`src/rtl/saturn_bus_ctrl_pkg.sv`:
```
// Shared bus command codes and sizing for the Saturn bus sequencer.
// Imported by saturn_bus_ctrl and saturn_bus_addr_ser.
package saturn_bus_ctrl_pkg;

    localparam int SATURN_ADDR_W   = 20;
    localparam int SATURN_MAX_XFER = 16;

    typedef enum logic [3:0] {
        CMD_NOP         = 4'h0,
        CMD_PC_READ     = 4'h1,
        CMD_DP_READ     = 4'h2,
        CMD_PC_WRITE    = 4'h3,
        CMD_DP_WRITE    = 4'h4,
        CMD_LOAD_PC     = 4'h5,
        CMD_LOAD_DP     = 4'h6,
        CMD_CONFIGURE   = 4'h7,
        CMD_UNCONFIGURE = 4'h8,
        CMD_RESET       = 4'hF
    } bus_cmd_t;

endpackage

```
`src/rtl/saturn_bus_addr_ser.sv`:
```
// Address serializer: loads a full address, then presents it
// one nibble at a time, LSB nibble first, flagging the final nibble.
module saturn_bus_addr_ser
    import saturn_bus_ctrl_pkg::*;
#(
    parameter int ADDR_W = SATURN_ADDR_W
) (
    input  logic              i_clk,
    input  logic              i_reset,
    input  logic              i_load,
    input  logic [ADDR_W-1:0] i_addr,
    input  logic              i_step,
    output logic [3:0]        o_nibble,
    output logic              o_last
);

    localparam int NIBS = ADDR_W / 4;

    logic [ADDR_W-1:0] sh_q;
    logic [2:0]        cnt_q;

    // Shift register and nibble index; stepping stops on the last nibble.
    always_ff @(posedge i_clk) begin
        if (i_reset) begin
            sh_q  <= '0;
            cnt_q <= '0;
        end else if (i_load) begin
            sh_q  <= i_addr;
            cnt_q <= '0;
        end else if (i_step && !o_last) begin
            sh_q  <= sh_q >> 4;
            cnt_q <= cnt_q + 3'd1;
        end
    end

    assign o_nibble = sh_q[3:0];
    assign o_last   = (cnt_q == 3'(NIBS - 1));

endmodule

```
`src/rtl/saturn_bus_ctrl.sv`:
```
// Saturn nibble-bus sequencer: instruction fetch, PC reloads and DP transfers.
// Optional bus-error trap enabled by defining SATURN_BUS_ERRCHK_EN.
module saturn_bus_ctrl
    import saturn_bus_ctrl_pkg::*;
#(
    parameter int ADDR_W   = SATURN_ADDR_W,
    parameter int MAX_XFER = SATURN_MAX_XFER
) (
    input  logic                         i_clk,
    input  logic                         i_reset,
    input  logic                         i_en_bus_send,
    input  logic                         i_en_bus_recv,
    input  logic                         i_fetch_en,
    input  logic                         i_pc_load,
    input  logic [ADDR_W-1:0]            i_pc_addr,
    input  logic                         i_data_req,
    input  logic                         i_data_write,
    input  logic [ADDR_W-1:0]            i_data_addr,
    input  logic [$clog2(MAX_XFER)-1:0]  i_data_len,
    input  logic [3:0]                   i_data_wnib,
    input  logic [3:0]                   i_bus_nibble_in,
    input  logic                         i_bus_error,
    output logic                         o_bus_strobe,
    output logic [3:0]                   o_bus_cmd,
    output logic [3:0]                   o_bus_nibble_out,
    output logic [3:0]                   o_nibble,
    output logic                         o_nibble_valid,
    output logic [3:0]                   o_data_nibble,
    output logic                         o_data_valid,
    output logic                         o_data_ready,
    output logic                         o_data_done,
    output logic                         o_stalled,
    output logic                         o_bus_error
);

    localparam int LEN_W = $clog2(MAX_XFER);

    typedef enum logic [2:0] {
        S_LOAD_PC = 3'd0,
        S_PC_ADDR = 3'd1,
        S_FETCH   = 3'd2,
        S_LOAD_DP = 3'd3,
        S_DP_ADDR = 3'd4,
        S_DP_XFER = 3'd5
`ifdef SATURN_BUS_ERRCHK_EN
        ,
        S_ERROR   = 3'd6
`endif
    } state_t;

    state_t state_q, state_d;

    logic              pend_q;
    logic [ADDR_W-1:0] pend_addr_q;
    logic              dp_write_q;
    logic [ADDR_W-1:0] dp_addr_q;
    logic [LEN_W-1:0]  xfer_q;
    logic              rd_pc_q;
    logic              rd_dp_q;
    logic              last_q;
    logic              err_hit;

    bus_cmd_t          iss_cmd;
    logic [3:0]        iss_nib;
    logic              iss_stb;
    logic              restart;
    logic              consume;
    logic              accept;
    logic              xfer_last;

    logic              ser_load;
    logic              ser_step;
    logic [ADDR_W-1:0] ser_addr;
    logic [3:0]        ser_nib;
    logic              ser_last;

    saturn_bus_addr_ser #(
        .ADDR_W (ADDR_W)
    ) u_addr_ser (
        .i_clk    (i_clk),
        .i_reset  (i_reset),
        .i_load   (i_en_bus_send & ser_load),
        .i_addr   (ser_addr),
        .i_step   (i_en_bus_send & ser_step),
        .o_nibble (ser_nib),
        .o_last   (ser_last)
    );

`ifdef SATURN_BUS_ERRCHK_EN
    logic err_q;

    assign err_hit     = i_en_bus_recv & i_bus_error;
    assign o_bus_error = err_q;

    // Sticky bus error flag, cleared only by reset.
    always_ff @(posedge i_clk) begin
        if (i_reset) begin
            err_q <= 1'b0;
        end else if (err_hit) begin
            err_q <= 1'b1;
        end
    end
`else
    logic unused_bus_error;

    assign err_hit          = 1'b0;
    assign unused_bus_error = i_bus_error;
    assign o_bus_error      = 1'b0;
`endif

    // State register; an error trap overrides the normal send-slot advance.
    always_ff @(posedge i_clk) begin
        if (i_reset) begin
            state_q <= S_LOAD_PC;
`ifdef SATURN_BUS_ERRCHK_EN
        end else if (err_hit) begin
            state_q <= S_ERROR;
`endif
        end else if (i_en_bus_send) begin
            state_q <= state_d;
        end
    end

    // Next state and the command to issue at the coming send slot.
    always_comb begin
        state_d   = state_q;
        iss_cmd   = CMD_NOP;
        iss_nib   = 4'h0;
        iss_stb   = 1'b0;
        ser_load  = 1'b0;
        ser_step  = 1'b0;
        ser_addr  = pend_addr_q;
        consume   = 1'b0;
        accept    = 1'b0;
        xfer_last = 1'b0;
        restart   = pend_q && (state_q == S_LOAD_PC ||
                               state_q == S_PC_ADDR ||
                               state_q == S_FETCH);
        if (restart) begin
            iss_cmd  = CMD_LOAD_PC;
            iss_stb  = 1'b1;
            ser_load = 1'b1;
            consume  = 1'b1;
            state_d  = S_PC_ADDR;
        end else begin
            unique case (state_q)
                S_LOAD_PC: begin
                    iss_cmd  = CMD_LOAD_PC;
                    iss_stb  = 1'b1;
                    ser_load = 1'b1;
                    state_d  = S_PC_ADDR;
                end
                S_PC_ADDR: begin
                    iss_cmd  = CMD_LOAD_PC;
                    iss_nib  = ser_nib;
                    iss_stb  = 1'b1;
                    ser_step = 1'b1;
                    if (ser_last) begin
                        state_d = S_FETCH;
                    end
                end
                S_FETCH: begin
                    if (i_data_req) begin
                        accept   = 1'b1;
                        iss_cmd  = CMD_LOAD_DP;
                        iss_stb  = 1'b1;
                        ser_load = 1'b1;
                        ser_addr = i_data_addr;
                        state_d  = S_DP_ADDR;
                    end else if (i_fetch_en) begin
                        iss_cmd = CMD_PC_READ;
                        iss_stb = 1'b1;
                    end
                end
                // Not entered: LOAD_DP goes out in the accepting slot.
                S_LOAD_DP: begin
                    iss_cmd  = CMD_LOAD_DP;
                    iss_stb  = 1'b1;
                    ser_load = 1'b1;
                    ser_addr = dp_addr_q;
                    state_d  = S_DP_ADDR;
                end
                S_DP_ADDR: begin
                    iss_cmd  = CMD_LOAD_DP;
                    iss_nib  = ser_nib;
                    iss_stb  = 1'b1;
                    ser_step = 1'b1;
                    if (ser_last) begin
                        state_d = S_DP_XFER;
                    end
                end
                S_DP_XFER: begin
                    iss_cmd = dp_write_q ? CMD_DP_WRITE : CMD_DP_READ;
                    iss_nib = dp_write_q ? i_data_wnib : 4'h0;
                    iss_stb = 1'b1;
                    if (xfer_q == '0) begin
                        xfer_last = 1'b1;
                        state_d   = pend_q ? S_LOAD_PC : S_FETCH;
                    end
                end
`ifdef SATURN_BUS_ERRCHK_EN
                S_ERROR: begin
                    state_d = S_ERROR;
                end
`endif
                default: begin
                    state_d = S_LOAD_PC;
                end
            endcase
        end
    end

    // Pending jump: latched on any cycle, newest pulse wins.
    always_ff @(posedge i_clk) begin
        if (i_reset) begin
            pend_q      <= 1'b0;
            pend_addr_q <= '0;
        end else if (i_pc_load) begin
            pend_q      <= 1'b1;
            pend_addr_q <= i_pc_addr;
        end else if (i_en_bus_send && consume) begin
            pend_q      <= 1'b0;
        end
    end

    // Transfer descriptor latch and remaining-nibble countdown.
    always_ff @(posedge i_clk) begin
        if (i_reset) begin
            dp_write_q <= 1'b0;
            dp_addr_q  <= '0;
            xfer_q     <= '0;
        end else if (i_en_bus_send) begin
            if (accept) begin
                dp_write_q <= i_data_write;
                dp_addr_q  <= i_data_addr;
                xfer_q     <= i_data_len;
            end else if (state_q == S_DP_XFER && xfer_q != '0) begin
                xfer_q <= xfer_q - 1'b1;
            end
        end
    end

    // Command register: strobe lasts the cycle after each send slot.
    always_ff @(posedge i_clk) begin
        if (i_reset) begin
            o_bus_strobe     <= 1'b0;
            o_bus_cmd        <= CMD_NOP;
            o_bus_nibble_out <= 4'h0;
        end else begin
            o_bus_strobe <= i_en_bus_send & iss_stb;
            if (i_en_bus_send) begin
                o_bus_cmd        <= iss_cmd;
                o_bus_nibble_out <= iss_nib;
            end
        end
    end

    // Read-data capture on the receive slot following a read command.
    always_ff @(posedge i_clk) begin
        if (i_reset) begin
            rd_pc_q        <= 1'b0;
            rd_dp_q        <= 1'b0;
            last_q         <= 1'b0;
            o_nibble       <= 4'h0;
            o_nibble_valid <= 1'b0;
            o_data_nibble  <= 4'h0;
            o_data_valid   <= 1'b0;
            o_data_done    <= 1'b0;
        end else begin
            o_nibble_valid <= 1'b0;
            o_data_valid   <= 1'b0;
            o_data_done    <= 1'b0;
            if (i_en_bus_recv) begin
                if (rd_pc_q) begin
                    o_nibble       <= i_bus_nibble_in;
                    o_nibble_valid <= 1'b1;
                end
                if (rd_dp_q) begin
                    o_data_nibble <= i_bus_nibble_in;
                    o_data_valid  <= 1'b1;
                end
                if (last_q) begin
                    o_data_done <= 1'b1;
                end
                rd_pc_q <= 1'b0;
                rd_dp_q <= 1'b0;
                last_q  <= 1'b0;
            end
            if (i_en_bus_send) begin
                rd_pc_q <= iss_stb && (iss_cmd == CMD_PC_READ);
                rd_dp_q <= iss_stb && (iss_cmd == CMD_DP_READ);
                last_q  <= xfer_last;
            end
            if (err_hit) begin
                rd_pc_q <= 1'b0;
                rd_dp_q <= 1'b0;
                last_q  <= 1'b0;
            end
        end
    end

    assign o_data_ready = (state_q == S_FETCH) && !pend_q;
    assign o_stalled    = !o_data_ready;

endmodule
```
`config.mk`:
```
export PLATFORM = ihp-sg13g2
export DESIGN_NAME = saturn_bus_ctrl
export DESIGN_NICKNAME = d
export VERILOG_FILES = /design/src/rtl/saturn_bus_ctrl_pkg.sv /design/src/rtl/saturn_bus_addr_ser.sv /design/src/rtl/saturn_bus_ctrl.sv
export SDC_FILE = /design/constraint.sdc
export NUM_CORES = 1
export LEC_CHECK = 0
export ABC_AREA = 1
export BUFFER_PORTS_ARGS = -buffer_cell sg13g2_buf_2
export CORE_ASPECT_RATIO = 0.7
export CORE_MARGIN = 24
export CORE_UTILIZATION = 61
export CTS_BUF_LIST = sg13g2_buf_2 sg13g2_buf_4 sg13g2_buf_8
export CTS_CLUSTER_DIAMETER = 80
export CTS_CLUSTER_SIZE = 5
export DETAILED_ROUTE_END_ITERATION = 10
export MAX_ROUTING_LAYER = Metal4
export PLACE_DENSITY_LB_ADDON = 0.08
export SLEW_MARGIN = 30
export SYNTH_ARGS = -nofsm -noshare
export SYNTH_HDL_FRONTEND = slang
export SYNTH_SLANG_ARGS = --single-unit
```
`constraint.sdc`:
```
create_clock -name i_clk -period 3.3 [get_ports i_clk]
set_clock_uncertainty 0.2 [all_clocks]
set_input_delay 0.33 -clock i_clk [delete_from_list [all_inputs] [get_ports i_clk]]
set_output_delay 0.33 -clock i_clk [all_outputs]
set_load 0.1 [all_outputs]
```
`ihp-sg13g2_excerpts/config.mk`:
```
# From ihp-sg13g2/config.mk (excerpt)
# A value set with ?= is a default, which the design's own settings replace.
export DONT_USE_CELLS += \
sg13g2_lgcp_1 \
sg13g2_sighold \
sg13g2_slgcp_1 \
sg13g2_dfrbp_2
export IO_PLACER_V ?= Metal2
export IO_PLACER_H ?= Metal3
export CORE_MARGIN ?= 17.5
export PLACE_DENSITY ?= 0.65
export MIN_ROUTING_LAYER    ?= Metal2
export MAX_ROUTING_LAYER    ?= Metal5
```
`ihp-sg13g2_excerpts/tech.lef`:
```
# From ihp-sg13g2/lef/sg13g2_tech.lef (excerpt)
LAYER Metal2
  TYPE ROUTING ;
  DIRECTION VERTICAL ;
  PITCH 0.48 ;
  WIDTH 0.20 ;
END Metal2
LAYER Metal3
  TYPE ROUTING ;
  DIRECTION HORIZONTAL ;
  PITCH 0.42 ;
  WIDTH 0.20 ;
END Metal3
LAYER Metal4
  TYPE ROUTING ;
  DIRECTION VERTICAL ;
  PITCH 0.48 ;
  WIDTH 0.20 ;
END Metal4
LAYER Metal5
  TYPE ROUTING ;
  DIRECTION HORIZONTAL ;
  PITCH 0.42 ;
  WIDTH 0.20 ;
END Metal5
# From ihp-sg13g2/lef/sg13g2_stdcell.lef (excerpt)
SITE CoreSite
  CLASS CORE ;
  SIZE 0.48 BY 3.78 ;
END CoreSite
```
`ihp-sg13g2_excerpts/setRC.tcl`:
```
# From ihp-sg13g2/setRC.tcl (excerpt)
# kohm/um and pF/um, for estimates until the routed wires are extracted.
set_layer_rc -layer Metal2 -resistance 2.53519E-03 -capacitance 1.69121E-04
set_layer_rc -layer Metal3 -resistance 1.54329E-03 -capacitance 1.82832E-04
set_layer_rc -layer Metal4 -resistance 6.31424E-04 -capacitance 1.66454E-04
set_layer_rc -layer Metal5 -resistance 6.84051E-04 -capacitance 8.57431E-05
set_wire_rc -signal -resistance 2.07259E-03 -capacitance 1.73072E-04
set_wire_rc -clock -resistance 2.48603E-03 -capacitance 1.44812E-04
```
`ihp-sg13g2_excerpts/cells.lib`:
```
/* Parts of the Liberty data used for synthesis and timing (excerpt, values as in the source). It
   holds, for a selection of cell families, the type with the most instances after synthesis of run
   1. Some cells of the worst setup path after synthesis of run 1 are included. Delay tables are
   given for some arcs of that path, cut to the rows and columns near its slews and loads. Further
   tables are examples, with their first few index points only. Other cells, attributes and tables
   are omitted. */
/* ihp-sg13g2/lib/sg13g2_stdcell_typ_1p20V_25C.lib */
library (sg13g2_stdcell_typ_1p20V_25C) {
  delay_model : table_lookup;
  capacitive_load_unit (1,pf);
  leakage_power_unit : "1pW";
  time_unit : "1ns";
  voltage_unit : "1V";
  nom_temperature : 25;
  nom_voltage : 1.2;
  operating_conditions (sg13g2_stdcell_typ_1p20V_25C) {
    process : 1;
    temperature : 25;
    voltage : 1.2;
  }
  power_lut_template (POWER_7x7ds1) {
    variable_1 : input_transition_time;
    variable_2 : total_output_net_capacitance;
  }
  lu_table_template (TIMING_DELAY_7x7ds1) {
    variable_1 : input_net_transition;
    variable_2 : total_output_net_capacitance;
  }
  power_lut_template (passive_POWER_7x1ds1) {
    variable_1 : input_transition_time;
  }
  cell (sg13g2_a21oi_1) {
    area : 9.072;
    cell_leakage_power : 114.477;
    pin (Y) {
      direction : "output";
      function : "!((A1*A2)+B1)";
      max_capacitance : 0.3;
    }
    pin (A1) {
      direction : "input";
      capacitance : 0.00301392;
    }
    pin (A2) {
      direction : "input";
      capacitance : 0.00304949;
    }
    pin (B1) {
      direction : "input";
      capacitance : 0.00287829;
    }
  }
  cell (sg13g2_buf_8) {
    area : 23.5872;
    pin (X) {
      direction : "output";
      function : "A";
      max_capacitance : 2.4;
      timing () {
        related_pin : "A";
        timing_sense : positive_unate;
        timing_type : combinational;
        cell_rise (TIMING_DELAY_7x7ds1) {
          index_1 ("0.0186, 0.0966");
          index_2 ("0.001, 0.1872");
          values ( \
            "0.0558704, 0.128711", \
            "0.0936785, 0.167695" \
          );
        }
      }
    }
    pin (A) {
      direction : "input";
      capacitance : 0.00856578;
    }
  }
  cell (sg13g2_dfrbpq_1) {
    area : 48.9888;
    cell_leakage_power : 510.516;
    pin (Q) {
      direction : "output";
      function : "IQ";
      max_capacitance : 0.3;
    }
    pin (CLK) {
      direction : "input";
      capacitance : 0.00276968;
      internal_power () {
        rise_power (passive_POWER_7x1ds1) {
          index_1 ("0.0186, 0.0966, 0.174");
          values ( \
            "0.0110468, 0.0106605, 0.0106869" \
          );
        }
      }
    }
    pin (D) {
      direction : "input";
      capacitance : 0.00141962;
    }
    pin (RESET_B) {
      direction : "input";
      capacitance : 0.00508666;
    }
    ff (IQ,IQN) {
      clear : "RESET_B'";
      clocked_on : "CLK";
      next_state : "D";
    }
  }
  cell (sg13g2_inv_4) {
    area : 10.8864;
    pin (Y) {
      direction : "output";
      function : "!(A)";
      max_capacitance : 1.2;
      timing () {
        related_pin : "A";
        timing_sense : negative_unate;
        timing_type : combinational;
        cell_fall (TIMING_DELAY_7x7ds1) {
          index_1 ("0.0186, 0.0966");
          index_2 ("0.001, 0.0936");
          values ( \
            "0.0162646, 0.0721143", \
            "0.0319803, 0.117677" \
          );
        }
      }
    }
    pin (A) {
      direction : "input";
      capacitance : 0.0112211;
    }
  }
  cell (sg13g2_nand2_1) {
    area : 7.2576;
    cell_leakage_power : 81.2456;
    pin (Y) {
      direction : "output";
      function : "!(A*B)";
      max_capacitance : 0.3;
      timing () {
        related_pin : "A";
        timing_sense : negative_unate;
        timing_type : combinational;
        cell_fall (TIMING_DELAY_7x7ds1) {
          index_1 ("0.0966, 0.174");
          index_2 ("0.001, 0.0234");
          values ( \
            "0.0529312, 0.165599", \
            "0.0657727, 0.201198" \
          );
        }
      }
      internal_power () {
        related_pin : "B";
        rise_power (POWER_7x7ds1) {
          index_1 ("0.0186, 0.0966");
          index_2 ("0.001, 0.0234");
          values ( \
            "0.00191815, 0.00206323", \
            "0.00176814, 0.00192937" \
          );
        }
      }
    }
    pin (A) {
      direction : "input";
      capacitance : 0.00288593;
    }
    pin (B) {
      direction : "input";
      capacitance : 0.00297812;
    }
  }
  cell (sg13g2_nor2_1) {
    area : 7.2576;
    pin (Y) {
      direction : "output";
      function : "!(A+B)";
      max_capacitance : 0.3;
      timing () {
        related_pin : "B";
        timing_sense : negative_unate;
        timing_type : combinational;
        cell_rise (TIMING_DELAY_7x7ds1) {
          index_1 ("0.0186, 0.0966");
          index_2 ("0.001, 0.0234, 0.039, 0.0648, 0.108, 0.18");
          values ( \
            "0.0354437, 0.167884, 0.257977, 0.406183, 0.654438, 1.06774", \
            "0.0583183, 0.203188, 0.293381, 0.442158, 0.690831, 1.10461" \
          );
        }
      }
    }
    pin (A) {
      direction : "input";
      capacitance : 0.00304068;
    }
    pin (B) {
      direction : "input";
      capacitance : 0.00291906;
    }
  }
}
```
### The excerpt's cells in the synthesized netlist of run 1

Instances and area:

| cell type | count | total area (um^2) |
|---|---|---|
| nand2_1 | 164 | 1190.2 |
| dfrbpq_1 | 94 | 4604.9 |
| a21oi_1 | 86 | 780.2 |
| nor2_1 | 27 | 196.0 |
| buf_8 | 7 | 165.1 |
| inv_4 | 1 | 10.9 |
| other types (22) | 276 | 2314.9 |
| all cells | 655 | 9262.2 |

### Worst setup path after synthesis of run 1, arc by arc

Ideal clock, no wire load.

| launch | value |
|---|---|
| kind | reg2out |
| clock arrival at the launching flip-flop | 0.0000 ns |

Arc by arc:

| cell type | pins | edges | input slew (ns) | output load (pF) | cell delay (ns) |
|---|---|---|---|---|---|
| dfrbpq_1 | CLK -> Q | rise -> rise | 0.0000 | 0.0087 | 0.1698 |
| buf_8 | A -> X | rise -> rise | 0.0467 | 0.0350 | 0.0829 |
| inv_4 | A -> Y | rise -> fall | 0.0320 | 0.0142 | 0.0276 |
| nor2_1 | B -> Y | fall -> rise | 0.0194 | 0.0119 | 0.1000 |
| nand2_1 | A -> Y | rise -> fall | 0.1150 | 0.0057 | 0.0807 |
| nor2_1 | B -> Y | fall -> rise | 0.0610 | 0.1029 | 0.6450 |
| inv_1 | A -> Y | rise -> fall | 0.8457 | 0.1000 | 0.6412 |

| end of the path | value |
|---|---|
| data arrival time | 1.7471 ns |
| required time | 2.7700 ns |
| setup slack | 1.0229 ns |

==> results of run 1 <==
==> flip-flops by register name, summed over array words and instances (netlist names), 3 cells and up <==
name and flops:
o_data_nibble 4, o_bus_cmd 3, u_addr_ser.cnt_q 3, o_nibble 4, o_bus_nibble_out 4, xfer_q 4
u_addr_ser.sh_q 20, state_q 3, pend_addr_q 20, dp_addr_q 20
==> metal layers <==
| layer | vias to the layer above | part of all wire | global-route usage |
|---|---|---|---|
| Metal3 | 130 | 0.45 | 0.1393 |
| Metal2 | 2089 | 0.50 | 0.2219 |
| Metal4 | 0 | 0.044 | 0.002342 |
| Metal1 | 2464 | - | - |
| Metal5 | - | 0 | - |
==> final cells by class <==
class	instances	area share
flip-flops and latches	94	0.4210
multi-input cells	447	0.3455
repair buffers	125	0.09653
tie cells	96	0.06369
clock buffers	17	0.03666
inverters	70	0.03566
clock inverters	2	0.0009952
==> worst paths after layout <==
check                              startpoint              end  cells past startpoint
worst max-delay path               state_q[1]    dp_addr_q[16]                     10
worst min register to register  dp_addr_q[18]    dp_addr_q[18]                      2
worst max register to register     state_q[1]    dp_addr_q[16]                     10
worst min-delay path            i_pc_addr[19]  pend_addr_q[19]                      3
==> cell usage after synthesis, drive strengths merged <==
master,instances,share of area
nand2,170,0.14
dfrbpq,94,0.50
a21oi,87,0.086
o21ai,71,0.070
inv,70,0.042
buf,42,0.051
nor2b,35,0.034
nor2,33,0.028
nand3,26,0.025
a22oi,7,0.0082
nor3,6,0.0067
nand4,4,0.0047
a21o,2,0.0027
and2,2,0.0020
nand2b,2,0.0020
and3,1,0.0014
tiehi,1,0.00078
tielo,1,0.00078
xnor2,1,0.0016
==> worst max-delay path, cell delays in order, from the launching register on <==
cell and delay [ns]:
dfrbpq_1 0.28, inv_4 0.06, nor3_2 0.23, nand2_2 0.15, nor2_2 0.17, nand2_1 0.17
buf_1 0.18, buf_1 0.14, buf_1 0.16, o21ai_1 0.13, a21oi_1 0.06
==> report_power, final <==
part / switching (mW) / internal, mW
combinational: 0.251 / 0.111
sequential: 0.0292 / 1.63
clock: 0.276 / 0.377
total: 0.556 / 2.12
==> through the flow <==
step	cell area, µm²	setup slack (ns)	utilization	hold WS [ns]
6_report	10940	1.253	0.7578	0.06765
2_1_floorplan	9945	1.023	-	0.06097
4_1_cts	10940	1.253	0.7578	0.05395
5_1_grt	10940	1.049	0.7578	0.04216
3_5_place_dp	10530	1.275	0.7293	0.07928
3_3_place_gp	10530	1.364	0.7293	0.06842
==> cell families after synthesis <==
| kind of cell | synth area share |
|---|---|
| compound gates | 0.1663 |
| xor+xnor | 0.001567 |
| buf+inv | 0.09324 |
| flops | 0.4972 |
| other cells | 0.001567 |
| simple gates | 0.2402 |
==> run metrics, run 1 <==
Total GRT Usage=0.1231; worst path arrival time=1.95 ns; ANT nets after route=0; port bufs=80; Clock H-tree levels=4; register area=4605 µm²; Pwr Density=244.4 nW/µm²; Die Height=151.1 µm; largest net degree at the start of global routing=17; initial antenna violation count=0; Root Buffer=buf_8; worst slew pin tran=0.3189 ns; achievable frequency=0.4885 GHz; Clock Latency Late Sink=0.23 ns; cts hold-fix bufs=0; WL Metal2=9441 µm; area of the mapped netlist=9263 µm²; Metal3 routed WL=8511 µm; Setup TNS=0 ns; multi-input logic area=3779 µm²; via/cell ratio=5.503; final net count=912; first-pass GRT wire length=29780 µm; reg2reg setup slack=1.25 ns; min cycle time layout=2.047 ns; clock sink count=94; final WL=18780 µm; DR vias=4683; # DRC=0; most common cell after layout, fill and taps aside=nand2_1; highest-count cells in the layout ignoring fill and taps=164 x nand2_1, 94 x dfrbpq_1, 94 x tiehi, 86 x a21oi_1, 82 x buf_2; Metal4 WL post-DR=829 µm; CTS tree=built; Synth Register Bits=94; Core ar.=14440 µm²; Fillers=691; ANT cells=0; Rows=26; Critical Path Sink Type=register; vias in the first global route=4713; post-layout power=2.673 mW; endpoints failing hold=0; status=finished, violations left; hpwl dp=15270 µm; Pleak=267.8 nW; Final Max Slew Viols=0; post-synth cell types=28; failing checks=fanout limit; clk slew on worst S/H paths=0.03 ns; Setup Fix Bufs, Post-CTS=0; gpl congestion=0.6618; VDD IR-drop max=13.00 mV; initial drt markers=278; WL/cell=22.07 µm; # Max-Cap Violations=0; Die X-Extent=195.3 µm; max-fanout violation count=1; HP Class=input port to register; critical path fanouts, max=8; endpoints failing setup=0; slew margin rel.=0.8728; Syn Inst Count=655; RSZ-0062 raised after global routing=no; TritonCTS Buffers=17; total gr overflow=0; required time of the worst setup path=3.20 ns; fraction of layout cells with a size suffix above 1=0.1363; die area=29510 µm²; Top Ports=84; synthesized area per cell=14.14 µm²; Final period util=0.6203; Seq/Total Area, Yosys=0.4972; Tapcells=0; Crit Path Category=register to register; dpl cells=832; Resize count post-CTS=0; Initial Util=0.6417; Layout Cells excl Fill=851; Worst setup SP type=register; Area Growth Syn to Fin=18.10%; YS warnings=1; Pre-antenna DRT Iters=4; Clock Path Buffers=2
No activity file was read; power rests on OpenSTA's default activity.
==> inputs of run 2 (changes only) <==
Settings changed: CORE_UTILIZATION 61 to 53.
Clock period 3.3 ns to 1.7 ns, I/O delays scaled along.
==> run 2 against run 1 <==
Effect of this change:
- the flow still finishes with violations (fanout limit)
- wire length up 5.9%
- utilization shrank 3.7 points
- global-route usage fell by 0.77 points
- final cell count up 9.0%
- highest routed layer unchanged
- combinational power is 120% higher
- non-clock buffer count grew 77
- flip-flop and latch count unchanged
- sequential power increased by 94%
- largest cell class unchanged
- first-iteration DRC count decreased by 4.0%
==> run metrics, run 2 (synthesis gave the netlist of run 1 again) <==
total gr overflow=0 (unchanged); Rows=28 (+7.7%); # Max-Cap Violations=0 (unchanged); Worst setup SP type=input port; Setup Fix Bufs, Post-CTS=0 (unchanged); critical path fanouts, max=8 (unchanged); CTS tree=built; pre-CTS WS=0.07474 ns (-1.201 ns); achievable frequency=0.6257 GHz; endpoints failing setup=0 (unchanged); Die X-Extent=206.0 µm (+5.5%); Pre-antenna DRT Iters=4 (unchanged); initial antenna violation count=0 (unchanged); fraction of layout cells with a size suffix above 1=0.1422 (+0.005931); DR vias=4903 (+4.7%); top layer in use=Metal4; Root Buffer=buf_8; Core ar.=16710 µm² (+16%); worst-case reg-to-reg path depth=11 (+1); WL Metal2=10120 µm (+7.2%); Die Height=158.6 µm (+5.0%); HP Class=input port to register; worst r2r src=state_q[2]; worst reg2reg path endpoint=u_addr_ser.sh_q[14]; RSZ-0062 raised after global routing=yes; Final Max Slew Viols=0 (unchanged); largest net degree at the start of global routing=17 (unchanged); post-route setup slack=0.1017 ns (-1.151 ns); Total GRT Usage=0.1153 (-0.007741); failing checks=fanout limit; clk slew on worst S/H paths=0.03 ns (about the same); leading registers by flop count=dp_addr_q (20), pend_addr_q (20), u_addr_ser.sh_q (20); Metal4 WL post-DR=772 µm (-6.9%); Final period util=0.9402; max-fanout violation count=1 (unchanged); Area Growth Syn to Fin=30.15%; Critical Path Sink Type=register; Top Ports=84 (unchanged); fin area=12050 µm² (+10%); die area=32670 µm² (+11%); Initial Util=0.5542 (-0.08749); Clock Path Buffers=2 (unchanged); port bufs=80 (unchanged); Pwr Density=440.0 nW/µm² (+80%); Crit Path Category=input port to register; worst path arrival time=1.51 ns (-0.44 ns); Setup TNS=0 ns (unchanged); first-pass GRT wire length=31900 µm (+7.1%); WL/cell=21.43 µm (-2.9%); initial drt markers=267 (-4.0%); min cycle time layout=1.598 ns; slew margin rel.=0.8802 (+0.007416); most common cell after layout, fill and taps aside=nand2_1; Clock H-tree levels=4 (unchanged); Clock Latency Late Sink=0.23 ns (about the same); Tapcells=0 (unchanged); post-layout power=5.304 mW (+98%); VDD IR-drop max=9.082 mV (-30%); final net count=989 (+8.4%); ANT nets after route=0 (unchanged); Pleak=366.4 nW (+37%); worst slew pin tran=0.3003 ns (-0.01859 ns); placed cell area=10710 µm² (+1.8%); highest-count cells in the layout ignoring fill and taps=163 x nand2_1, 94 x tiehi, 91 x dfrbpq_1, 88 x buf_2, 86 x a21oi_1; CP startpoint=i_reset; status=finished, violations left; via/cell ratio=5.283 (-4.0%); Metal3 routed WL=8994 µm (+5.7%); gpl congestion=0.6410 (-3.1%); hold_ws=0.02916 ns (-0.03849 ns); hpwl dp=15250 µm (-0.16%); required time of the worst setup path=1.61 ns (-1.59 ns); TritonCTS Buffers=17 (unchanged); # DRC=0 (unchanged); ANT cells=0 (unchanged); final WL=19880 µm (+5.9%); endpoints failing hold=0 (unchanged); vias in the first global route=5098 (+8.2%); worst setup path end=pend_addr_q[10]; clock sink count=94 (unchanged); reg2reg setup slack=0.16 ns (-1.09 ns)
-- run 2: metrics by stage --
step | util | instances
6_report | 0.7212 | 928
5_1_grt | 0.7212 | 928
4_1_cts | 0.7204 | 928
3_5_place_dp | 0.6410 | 853
3_3_place_gp | 0.6410 | 853
2_1_floorplan | - | 749
-- run 2: how the worst min path moves through the flow --
stage                              from              to  cells past startpoint
after floorplan                 rd_pc_q  o_nibble_valid                      2
after detailed placement         last_q     o_data_done                      1
final                     i_data_len[1]       xfer_q[1]                      5
after global placement           last_q     o_data_done                      1
after global routing      i_data_len[1]       xfer_q[1]                      5
after CTS                 i_data_len[1]       xfer_q[1]                      5
-- run 2: report_power, final --
group          internal [mW]  total, mW  switching, mW
combinational          0.303      0.813          0.510
sequential              3.17       3.22         0.0546
clock                  0.731       1.27          0.539
total                   4.20       5.30           1.10
-- run 2: what timing repair did --
| item | 4_1_cts | 5_1_grt |
|---|---|---|
| endpoints found under the hold margin | 65 | 0 |
| gates resized for setup | 0 | 7 |
| hold buffers | 56 | 0 |
| endpoints found under the setup margin | 0 | 14 |
-- run 2: layer usage --
metal | vias up | track usage
Metal1 | 2623 | -
Metal5 | - | -
Metal2 | 2182 | 0.2031
Metal3 | 98 | 0.1373
Metal4 | 0 | 0
-- run 2: layout make-up --
type	instances	area [µm²]
Tie cell	96	696.7
Sequential cell	94	4610
Clock buffer	17	401.0
Fill cell	786	4659
Timing Repair Buffer	202	2156
Clock inverter	2	10.89
Inverter	70	393.7
Multi-Input combinational cell	447	3787
-- run 2: worst max-delay path, stage by stage --
cell and delay (ns):
dlygate4sd3_1 0.37, buf_2 0.12, inv_2 0.08, buf_2 0.14
buf_1 0.11, o21ai_1 0.06, a21oi_1 0.08, dlygate4sd3_1 0.37
==> inputs of run 3 (changes only) <==
Settings changed: CELL_PAD_IN_SITES_DETAIL_PLACEMENT from default to 0, CELL_PAD_IN_SITES_GLOBAL_PLACEMENT from default to 1, CORE_UTILIZATION 53 to 41.
==> run 3 against run 2 <==
Effect of this change:
- the flow still finishes with violations (fanout limit)
- clock power hardly changed
- non-clock buffer count increased by 2
- hold slack worse by 0.0031 ns
- setup slack better by 0.038 ns
==> run metrics, run 3 (synthesis gave the netlist of run 1 again) <==
Die Height=173.8 µm (+9.6%); failing checks=fanout limit; status=finished, violations left; fin area=12110 µm² (+0.42%); largest net degree at the start of global routing=17 (unchanged); Top Ports=84 (unchanged); Clock H-tree levels=4 (unchanged); VDD IR-drop max=4.641 mV (-49%); achievable frequency=0.6408 GHz (+2.4%); slew margin rel.=0.8943 (+0.01406); Metal4 WL post-DR=204 µm (-74%); CTS tree=built; total gr overflow=0 (unchanged); Total GRT Usage=0.09949 (-0.01585); Metal3 routed WL=9880 µm (+9.9%); Clock Latency Late Sink=0.23 ns (about the same); leading registers by flop count=dp_addr_q (20), pend_addr_q (20), u_addr_ser.sh_q (20); min cycle time layout=1.561 ns (-0.03768 ns); endpoints failing hold=0 (unchanged); Setup TNS=0 ns (unchanged); Pleak=655.6 nW (+79%); Pwr Density=440.0 nW/µm² (about the same); Final period util=0.9180 (-0.02216); Pre-antenna DRT Iters=4 (unchanged); post-layout power=5.327 mW (+0.43%); initial antenna violation count=0 (unchanged); die area=39560 µm² (+21%); Rows=32 (+14%); TritonCTS Buffers=17 (unchanged); Tapcells=0 (unchanged); required time of the worst setup path=1.60 ns (about the same); placed cell area=10720 µm² (+0.10%); ANT cells=0 (unchanged); highest-count cells in the layout ignoring fill and taps=162 x nand2_1, 94 x dfrbpq_1, 94 x tiehi, 92 x buf_2, 86 x a21oi_1; critical path fanouts, max=8 (unchanged); clk slew on worst S/H paths=0.03 ns (about the same); clock sink count=94 (unchanged); ANT nets after route=0 (unchanged); final WL=20680 µm (+4.0%); Root Buffer=buf_8; Worst setup SP type=register; port bufs=80 (unchanged); Clock Path Buffers=2 (unchanged); via/cell ratio=5.184 (-1.9%); initial drt markers=150 (-44%); first-pass GRT wire length=33060 µm (+3.7%); Final Max Slew Viols=0 (unchanged); max-fanout violation count=1 (unchanged); Initial Util=0.4266 (-0.1276); Die X-Extent=227.7 µm (+11%); # DRC=0 (unchanged); fraction of layout cells with a size suffix above 1=0.1452 (+0.002920); endpoints failing setup=0 (unchanged); WL/cell=22.23 µm (+3.8%); WL Metal2=10590 µm (+4.7%); gpl congestion=0.6232 (-2.8%); Area Growth Syn to Fin=30.70%; most common cell after layout, fill and taps aside=nand2_1; post-route core utilization=0.5575 (-0.1637); Crit Path Category=register to register; final net count=991 (+0.20%); hpwl dp=16540 µm (+8.5%); worst path arrival time=1.47 ns (-0.04 ns); # Max-Cap Violations=0 (unchanged); Core ar.=21710 µm² (+30%); Critical Path Sink Type=register; worst slew pin tran=0.2650 ns (-0.03526 ns); DR vias=4821 (-1.7%); Fillers=1290 (+64%); vias in the first global route=5214 (+2.3%); HP Class=input port to register
-- run 3: cell count changes in the layout (fill, tap and decap cells not counted), sizes merged --
| cell | before | now |
|---|---|---|
| buf | 163 | 164 |
| dlygate4sd3 | 56 | 57 |
-- run 3: through the flow --
stage / setup slack (ns) / std cells / hold WS (ns)
global route: -0.005589 / 930 / 0.01910
finish: 0.1394 / 930 / 0.02606
floorplan: 0.1597 / 749 / 0.06097
detailed placement: 0.06612 / 851 / 0.07646
CTS: 0.05378 / 927 / 0.004083
global placement: 0.08802 / 851 / 0.07407
-- run 3: routing by layer --
metal	track usage	part of all wire
Metal5	-	0
Metal4	0	0.0099
Metal3	0.1269	0.48
Metal2	0.1644	0.51
-- run 3: final timing paths --
| path | cells after the start | start | end | slack [ns] |
|---|---|---|---|---|
| worst max-delay path | 10 | state_q[1] | dp_addr_q[12] | 0.14 |
| worst min-delay path | 3 | i_pc_load | pend_addr_q[3] | 0.03 |
| worst max register to register | 10 | state_q[1] | dp_addr_q[12] | 0.14 |
| worst min register to register | 1 | last_q | o_data_done | 0.08 |
-- run 3: power breakdown --
| group | internal [mW] | switching (mW) |
|---|---|---|
| clock network | 0.732 | 0.556 |
| registers | 3.16 | 0.0567 |
| logic | 0.313 | 0.507 |
| total | 4.21 | 1.12 |
-- run 3: final cells by class --
| cell class | instances | area (µm²) | share of cell area |
|---|---|---|---|
| Clock buffer | 17 | 401.0 | 0.03312 |
| Multi-Input combinational cell | 447 | 3790 | 0.3131 |
| Timing Repair Buffer | 204 | 2210 | 0.1826 |
| Tie cell | 96 | 696.7 | 0.05755 |
| Inverter | 70 | 391.9 | 0.03237 |
| Clock inverter | 2 | 10.89 | 0.0008993 |
| Sequential cell | 94 | 4605 | 0.3804 |
-- run 3: critical path, cell delays in order, from the launching register on --
cell      delay (ns)
dfrbpq_1        0.28
inv_4           0.06
nor3_2          0.08
buf_2           0.16
nand2_2         0.08
nor2_2          0.06
nand2_1         0.07
buf_4           0.11
buf_1           0.15
buf_1           0.11
a21oi_1         0.08
-- run 3: what timing repair did --
action                                  in CTS  in global routing
hold buffers                                57                  0
hold endpoints to repair                    65                  0
setup buffers                                0                  3
endpoints found under the setup margin       0                 19
gates resized for setup                      0                  5
